`src/rtl/acc_adder_tree.sv`:
```
// acc_adder_tree: pipelined signed adder tree with per-lane masking, valid
// tracking, multi-beat accumulation and a rounded, saturated result.
// Beats are reduced by a binary tree, folded into an accumulator across a
// group, and the closing beat is requantised (round half up, then clip).
module acc_adder_tree #(
  parameter int DATA_W      = 16,
  parameter int DATA_N      = 32,
  parameter int LVL_PER_STG = 1,
  parameter int ACC_W       = 32,
  parameter int OUT_W       = 16,
  parameter int SH_W        = 5
) (
  input  logic                           clk,
  input  logic                           rst_n,
  input  logic                           in_valid,
  input  logic                           in_first,
  input  logic                           in_last,
  input  logic [DATA_N-1:0]              in_mask,
  input  logic [DATA_N-1:0][DATA_W-1:0]  vec,
  input  logic [SH_W-1:0]                shift,
  output logic                           out_valid,
  output logic signed [OUT_W-1:0]        out_sum,
  output logic                           out_sat,
  output logic                           out_drop
);

  localparam int L      = $clog2(DATA_N);
  localparam int TREE_W = DATA_W + L;
  localparam int NSTG   = (L + LVL_PER_STG - 1) / LVL_PER_STG;

  localparam logic signed [ACC_W:0] OUT_MAX = (ACC_W+1)'((64'sd1 <<< (OUT_W - 1)) - 64'sd1);
  localparam logic signed [ACC_W:0] OUT_MIN = -OUT_MAX - (ACC_W+1)'(1);

  // Operand count remaining after a given number of pairwise levels.
  function automatic int lvl_cnt(input int lvl);
    int n;
    n = DATA_N;
    for (int k = 0; k < lvl; k++) n = (n + 1) / 2;
    return n;
  endfunction

  typedef struct packed {
    logic            valid;
    logic            first;
    logic            last;
    logic [SH_W-1:0] sh;
  } ctl_t;

  // ---------------------------------------------------------------- control
  ctl_t ctl_d [0:NSTG];
  ctl_t ctl_q [0:NSTG];

  // Control fields ride one slot per pipeline register, in lockstep with data.
  always_comb begin
    ctl_d[0].valid = in_valid;
    ctl_d[0].first = in_first;
    ctl_d[0].last  = in_last;
    ctl_d[0].sh    = shift;
    for (int s = 1; s <= NSTG; s++) ctl_d[s] = ctl_q[s-1];
  end

  // Control pipeline register; clearing valids on reset drops in-flight beats.
  // NOTE: sequential state uses non-blocking (<=) so every flop samples the
  // pre-edge value of its neighbours regardless of evaluation order.
  always_ff @(posedge clk or negedge rst_n) begin
    if (!rst_n) begin
      for (int s = 0; s <= NSTG; s++) ctl_q[s] <= '0;
    end else begin
      ctl_q <= ctl_d;
    end
  end

  // ---------------------------------------------------------------- tree
  logic signed [TREE_W-1:0] lane_d [DATA_N];

  // Mask and sign-extend each lane ahead of the input register.
  always_comb begin
    for (int i = 0; i < DATA_N; i++)
      lane_d[i] = in_mask[i] ? TREE_W'($signed(vec[i])) : '0;
  end

  for (genvar l = 0; l <= L; l++) begin : g_lvl
    localparam int CNT = lvl_cnt(l);
    logic signed [TREE_W-1:0] node [CNT];

    if (l == 0) begin : g_in
      logic signed [TREE_W-1:0] node_q [CNT];
      // Input lane register.
      // NOTE: data flops carry no reset; nothing downstream looks at them
      // unless the matching valid bit, which is reset, says so.
      always_ff @(posedge clk) node_q <= lane_d;
      assign node = node_q;
    end else begin : g_red
      localparam int  PCNT   = lvl_cnt(l - 1);
      localparam bit  IS_REG = ((l % LVL_PER_STG) == 0) || (l == L);
      logic signed [TREE_W-1:0] sum_d [CNT];

      // Pairwise add; an odd leftover operand passes through unchanged.
      for (genvar i = 0; i < CNT; i++) begin : g_op
        if (2 * i + 1 < PCNT) begin : g_add
          assign sum_d[i] = g_lvl[l-1].node[2*i] + g_lvl[l-1].node[2*i+1];
        end else begin : g_pass
          assign sum_d[i] = g_lvl[l-1].node[2*i];
        end
      end

      if (IS_REG) begin : g_reg
        logic signed [TREE_W-1:0] node_q [CNT];
        // Stage register closing a group of LVL_PER_STG levels.
        always_ff @(posedge clk) node_q <= sum_d;
        assign node = node_q;
      end else begin : g_comb
        assign node = sum_d;
      end
    end
  end

  logic signed [TREE_W-1:0] tree_sum;
  assign tree_sum = g_lvl[L].node[0];

  // ---------------------------------------------------------------- accumulator
  ctl_t                    top;
  logic signed [ACC_W-1:0] tree_ext;
  logic signed [ACC_W-1:0] acc_d, acc_q;
  logic                    open_d, open_q;
  logic                    drop_d, drop_q;
  logic                    fin_d, fin_q;
  logic [SH_W-1:0]         fin_sh_d, fin_sh_q;

  assign top      = ctl_q[NSTG];
  assign tree_ext = ACC_W'(tree_sum);

  // Fold a valid beat into the group; a first beat (or a stray continuation
  // with no open group) restarts it, abandoning any open partial sum.
  // NOTE: every always_comb output gets a default first so no path leaves it
  // unassigned, which would otherwise infer a latch.
  always_comb begin
    acc_d    = acc_q;
    open_d   = open_q;
    drop_d   = 1'b0;
    fin_d    = 1'b0;
    fin_sh_d = fin_sh_q;
    if (top.valid) begin
      if (top.first || !open_q) acc_d = tree_ext;
      else                      acc_d = acc_q + tree_ext;
      drop_d   = top.first && open_q;
      open_d   = !top.last;
      fin_d    = top.last;
      fin_sh_d = top.sh;
    end
  end

  // Accumulator and group state.
  always_ff @(posedge clk or negedge rst_n) begin
    if (!rst_n) begin
      acc_q    <= '0;
      open_q   <= 1'b0;
      drop_q   <= 1'b0;
      fin_q    <= 1'b0;
      fin_sh_q <= '0;
    end else begin
      acc_q    <= acc_d;
      open_q   <= open_d;
      drop_q   <= drop_d;
      fin_q    <= fin_d;
      fin_sh_q <= fin_sh_d;
    end
  end

  // ---------------------------------------------------------------- output
  logic [31:0]              sh_amt;
  logic signed [ACC_W:0]    acc_x, rnd, rsum, res;
  logic signed [OUT_W-1:0]  sat_val;
  logic                     sat_flag;
  logic                     out_valid_d, out_valid_q;
  logic signed [OUT_W-1:0]  out_sum_d, out_sum_q;
  logic                     out_sat_d, out_sat_q;

  // Round half up in ACC_W+1 bits so the bias add cannot wrap, then clip.
  always_comb begin
    sh_amt   = 32'(fin_sh_q);
    acc_x    = (ACC_W+1)'(acc_q);
    rnd      = '0;
    rsum     = acc_x;
    res      = acc_x;
    if (sh_amt >= 32'(ACC_W)) begin
      res = acc_q[ACC_W-1] ? '1 : '0;
    end else if (sh_amt != 32'd0) begin
      rnd  = (ACC_W+1)'(1) << (sh_amt - 32'd1);
      rsum = acc_x + rnd;
      res  = rsum >>> sh_amt;
    end
    sat_val  = res[OUT_W-1:0];
    sat_flag = 1'b0;
    if (res > OUT_MAX) begin
      sat_val  = OUT_MAX[OUT_W-1:0];
      sat_flag = 1'b1;
    end else if (res < OUT_MIN) begin
      sat_val  = OUT_MIN[OUT_W-1:0];
      sat_flag = 1'b1;
    end
    out_valid_d = fin_q;
    out_sum_d   = fin_q ? sat_val  : out_sum_q;
    out_sat_d   = fin_q ? sat_flag : out_sat_q;
  end

  // Output register.
  always_ff @(posedge clk or negedge rst_n) begin
    if (!rst_n) begin
      out_valid_q <= 1'b0;
      out_sum_q   <= '0;
      out_sat_q   <= 1'b0;
    end else begin
      out_valid_q <= out_valid_d;
      out_sum_q   <= out_sum_d;
      out_sat_q   <= out_sat_d;
    end
  end

  assign out_valid = out_valid_q;
  assign out_sum   = out_sum_q;
  assign out_sat   = out_sat_q;
  assign out_drop  = drop_q;

endmodule

```
`config.mk`:
```
export PLATFORM = asap7
export DESIGN_NAME = acc_adder_tree
export DESIGN_NICKNAME = d
export VERILOG_FILES = /design/src/rtl/acc_adder_tree.sv
export SDC_FILE = /design/constraint.sdc
export NUM_CORES = 2
export LEC_CHECK = 0
export BUFFER_PORTS_ARGS = -buffer_cell BUFx2_ASAP7_75t_R
export CORE_ASPECT_RATIO = 2
export CORE_MARGIN = 1
export CORE_UTILIZATION = 50
export CORNER = BC
export DETAILED_ROUTE_END_ITERATION = 8
export GPL_TIMING_DRIVEN = 0
export HOLD_SLACK_MARGIN = 3.0
export PLACE_DENSITY = 0.81
export SYNTH_ARGS = -nofsm -noshare
export SYNTH_HDL_FRONTEND = slang
export SYNTH_SLANG_ARGS = --single-unit
export TNS_END_PERCENT = 5
```
`constraint.sdc`:
```
# times in ps, capacitances in fF
create_clock -name clk -period 580 [get_ports clk]
set_input_delay 29 -clock clk [delete_from_list [all_inputs] [get_ports clk]]
set_output_delay 29 -clock clk [all_outputs]
set_load 5 [all_outputs]
```
Yosys cells after proc, flatten, opt, wreduce, memory -nomap -nowiden

Cells that the tools add are included.

Bits in registers: 1171
Bits of input ports: 554

$add $sub $neg: 34
Order comparisons: 2
Shifts and indexed selects: 2
Mux-type cells: 8
Reduce and logical (&&, ||, !) cells: 5

Operator list:

| kind                  | number |
|---|---|
| $add 16x16->17        | 16 |
| $add 17x17->18        | 8 |
| $add 18x18->19        | 4 |
| $add 19x19->20        | 2 |
| $add 32x33->33        | 1 |
| $gt 33x16->1 const B  | 1 |
| $lt 33x16->1 const B  | 1 |
| $mux 33               | 1 |
| $shl 1x32->33 const A | 1 |
| $sshr 33x5->33        | 1 |
| $add 32x21->32        | 1 |
| $mux 16               | 2 |
| $mux 32               | 1 |
| $add 20x20->21        | 1 |
| $sub 5x1->6 const B   | 1 |
| $reduce_bool 5->1     | 1 |
| $mux 1                | 4 |
| $logic_not 1->1       | 2 |
| $logic_and 1x1->1     | 1 |
| $logic_or 1x1->1      | 1 |

Depth between registers and ports, before layout

Depth after elaboration: 8
Depth in mapped cells: 28

Worst setup path before layout

OpenSTA, ideal clock, no wires.

Path kind: register to register
Start point: reg fin_sh_q[0]
End point: reg out_sum_q[0] (netlist: out_sum[0])
Setup time: 14.7 ps
Data arrival time: 593.6 ps
Slack: -28.3 ps
Cell stages (with the launch flop): 25
Clock period less this slack: 608.3 ps
Path through: DFFASRHQNx1 > INVx1 > BUFx2 > BUFx2 > BUFx2 > BUFx2 > BUFx2 > AND4x1 > FAx1 > MAJx2 > AOI211x1 > OA21x2 > OA21x2 > AO21x1 > BUFx3 > AND3x1 > OA31x2 > OA33x2 > OA222x2 > OR5x1 > OA21x2 > OA31x2 > BUFx12f > AOI211x1 > OA22x2

Word-level cells in the longest chain between the ends: 8

Ends and longest elaborated chain:

| element                | RTL line | RTL |
|---|---|---|
| from (decl)            | 128      | `logic [SH_W-1:0] fin_sh_d, fin_sh_q;` |
| from (signal assigned) | 166      | `fin_sh_q <= fin_sh_d;` |
| $sub 5x1->6            | 189      | `rnd = (ACC_W+1)'(1) << (sh_amt - 32'd1);` |
| $shl 1x32->33          | 189      |  |
| $add 32x33->33         | 190      | `rsum = acc_x + rnd;` |
| $sshr 33x5->33         | 191      | `res = rsum >>> sh_amt;` |
| $mux 33 *              | 188      | `end else if (sh_amt != 32'd0) begin` |
| $lt 33x16->1           | 198      | `end else if (res < OUT_MIN) begin` |
| $mux 16                | 198      |  |
| $mux 16 *              | 195      | `if (res > OUT_MAX) begin` |
| to (signal assigned)   | 215      | `out_sum_q <= out_sum_d;` |
| to (decl)              | 176      | `logic signed [OUT_W-1:0] out_sum_d, out_sum_q;` |

Every way passes the cells marked *; elsewhere a longest branch is shown, timed or not.
A chain may end at the register's enable or synchronous reset.

==> key figures <==
Setup path
  – Crit path DAT: roughly 650 ps
  – Setup crit end kind: register
  – CP peak stage delay: 45 ps
  – Most common cell on crit path: INVx1
  – CP Class: reg -> reg
  – Reg-to-Reg End: g_lvl[1].g_red.g_reg.node_q[141]
  – Reg2reg setup slack: -2 ps
  – Worst setup SP type: register
  – Slowest CP cell: DFFHQNx1
  – Critical path peak fanout: 2
  – Worst EP required: about 650 ps
  – R2r worst-path depth: 28
  – Critical path launch point: g_lvl[0].g_in.node_q[273]
  – Worst r2r src: g_lvl[0].g_in.node_q[273]

Synth
  – Synth Instances: roughly 5100
  – Syn avg cell area: between 0.1 and 0.15 um2
  – Area leader, netlist: DFFHQNx1
  – Main synth FF type: DFFHQNx1
  – Register area share after synthesis: a little under half
  – Synth top area cells: DFFHQNx1 (42%), FAx1 (9.1%), AND2x2 (6.8%)
  – Synth Warn #: 1
  – Post-synth ARST share: 9.05%
  – Netlist cell types: 49
  – Synth top area share: 41.6%
  – Mapped cell area: about 750 um2
  – Number of synthesized register bits: 1171

Floorplanning
  – Initial core utilization: approximately 50%
  – DIE AREA: between 1500 and 2000 um2
  – Chip Height: 56.7 um
  – Area of the core: between 1000 and 1500 um2
  – Row cnt: slightly above 200
  – Die W: about 29 um
  – IO Count: about 570

Detailed routing
  – Routed WL: between 20 and 25 mm
  – Iter 0 DRT Violations: between 1000 and 1500
  – WL/cell: around 2.7 um
  – Post-route DRC: 0
  – Pre-antenna DRT Iters: 7
  – Post-DRT Antenna Nets: 0
  – DR vias: 59500
  – Vias/cell: ~7.0

Global routing
  – Global Route Usage Sum: 13.0%
  – Total gr overflow: 0
  – Global routing usage on M4: 2.99%
  – GR Util M3: approximately 30%
  – Busiest grt layer: M3
  – Number of global-route vias before repair: just under 50000
  – M2 usage: around a quarter
  – Largest net degree at the start of global routing: between 50 and 60
  – First-pass GRT wire length: roughly 27 mm

STA
  – Min Clock Period, post-route: around 580 ps
  – Max Freq: ~1.7 GHz
  – Worst-margin pin slew: about 130 ps
  – Hold Fails Final Rpt: 1
  – Setup violators final: 1
  – Worst clock skew: ~18 ps
  – Slew Limit Fails: 0
  – Post-route clock period utilization: 100%
  – Final WS setup: -2.08 ps
  – Final hold slack: -0.158 ps
  – Slew margin rel.: between 50% and 60%

Cells and area
  – Nets@finish: slightly below 9000
  – Share of cells above drive strength 1: 57.6%
  – Commonest non-fill, non-tap cell in the layout: BUFx2
  – Final Util: about two thirds
  – Non-filler instance count after layout: 8519
  – N_diodes: 0
  – Area Growth Syn to Fin: 33.5%
  – Most frequent cells in the layout: BUFx2 (2869), INVx1 (1122), DFFHQNx1 (1065), AND2x2 (582), MAJx2 (340)

Clock network
  – CTS sink count: about 1200
  – CTS max path bufs: 3
  – TritonCTS clock tree: built
  – Clock root cell: BUFx16f
  – Clk slew on worst S/H paths: around 36 ps
  – Htree depth: 2
  – Clock latency at the later pin of the worst-skew pair: around 84 ps
  – Number of buffers created by CTS: 50

Placement
  – Dpl hpwl: 11.3 mm
  – GPL Wtd Cong: roughly 0.63
  – Pre-CTS WS: -63.6 ps
  – Port-buffer cells: about 570
  – Placed Cells: ~6300

Pwr
  – Power Dens Cells: roughly 13000 nW/um2
  – LEAKAGE: ~640 nW
  – Max rail drop VDD: ~8600 uV

Hold path
  – Worst Hold Path EP: g_lvl[0].g_in.node_q[231]
  – Hold_sp: in_mask[20]
  – Hold Path Class: in -> reg
  – Hold Crit Depth: 5

Flow run
  – MaxCap Viol Count: 0

Status
  – Status: complete, but fails checks
  – Failing checks: hold timing, setup timing
[critical path, delay by kind of cell (launching register included)]
kind	cells	cell delay, ps
AND/OR/NAND/NOR	1	21
flip-flops	1	45
adder cells (fa/ha/maj)	15	330
buffers and inverters	12	169
[state kept, by name, summed over array words and instances (netlist names)]
| register | flops |
|---|---|
| g_lvl.g_red.g_reg.node_q | 553 |
| g_lvl.g_in.node_q | 512 |
| ctl_d | 40 |
| acc_q | 32 |
| out_sum | 16 |
| ctl_q | 8 |
| fin_sh_q | 5 |
| fin_q | 1 |
| open_q | 1 |
| out_drop | 1 |
| out_sat | 1 |
| out_valid | 1 |
[cell usage after synthesis (2+ instances only)]
library cell,number
NOR3x1,11
OR2x2,64
OA33x2,2
AO221x1,37
AO21x1,128
OAI21x1,34
OAI22x1,5
NOR2x1,72
DFFASRHQNx1,106
AND5x1,17
AO211x2,6
OA211x2,54
AND4x1,38
BUFx3,5
OA22x2,21
OA31x2,18
BUFx6f,4
AO32x1,13
OA21x2,83
AO31x2,13
BUFx4f,2
BUFx2,130
OR4x1,32
NAND3x1,6
FAx1,334
NAND2x1,64
AO222x2,9
XOR2x2,163
AO22x1,13
XNOR2x2,271
AND2x2,582
AND3x1,61
DFFHQNx1,1065
INVx2,4
MAJx2,340
AOI21x1,19
INVx1,1123
AOI211x1,21
OR3x1,80
OR5x1,11
[cells by family after synthesis]
group                    synth area share, %
flip-flops                              47.0
AO/OA/AOI/OAI                           7.91
other                                0.00586
XOR/XNOR                                9.32
AND/OR/NAND/NOR                         12.6
buffers and inverters                   8.08
adder cells (fa/ha/maj)                 15.1
[what timing repair did]
action	CTS	global route
setup buffers	3	0
setup endpoints to repair	16	16
hold endpoints to repair	574	520
cloned	0	0
pin swaps	0	1
gates resized for setup	1	5
hold buffers	1270	904
[power by group]
group | switching, W | internal, W
combinational | 0.00249 | 0.00299
clock | 0.00114 | 0.00135
sequential | 0.000538 | 0.00411
[per-stage QoR]
step	power, W	TNS (ps)	area, um2
2_1_floorplan	0.00909	0	752
3_3_place_gp	0.00970	-909	808
3_5_place_dp	0.00975	-911	809
4_1_cts	0.0123	0	931
5_1_grt	0.0129	-7.92	997
6_report	0.0126	-2.08	997
[how the worst max path moves through the flow]
| stage | endpoint | slack (ps) | cells after the start |
|---|---|---|---|
| after floorplan | out_sum[0] | 0.5 | 24 |
| after global placement | out_sum[0] | -63 | 24 |
| after detailed placement | out_sum[0] | -64 | 24 |
| after CTS | out_sum[0] | 8 | 21 |
| after global routing | g_lvl[1].g_red.g_reg.node_q[141] | -7 | 28 |
| final | g_lvl[1].g_red.g_reg.node_q[141] | -2 | 28 |
[per-layer routing]
| metal | up-vias | share of wire [%] | wire length [um] |
|---|---|---|---|
| M1 | 20500 | - | - |
| M2 | 32000 | 27 | 6400 |
| M3 | 5962 | 54 | 12600 |
| M4 | 989 | 12 | 2850 |
| M5 | 28 | 6.3 | 1470 |
| M6 | 22 | 0.098 | 23 |
| M7 | - | 0.25 | 59 |
[final cells by class]
class / instances / area, um2
fillers: 4889 / 490
tie cells: 106 / 4.64
inverters: 1127 / 49.4
repair buffers: 2751 / 201
multi-input cells: 2629 / 336
well taps: 506 / 14.8
clock inverters: 23 / 4.74
flip-flops and latches: 1171 / 351
clock buffers: 70 / 25.3
plain buffers: 136 / 10.7
Power figures use the tool's default switching activity.
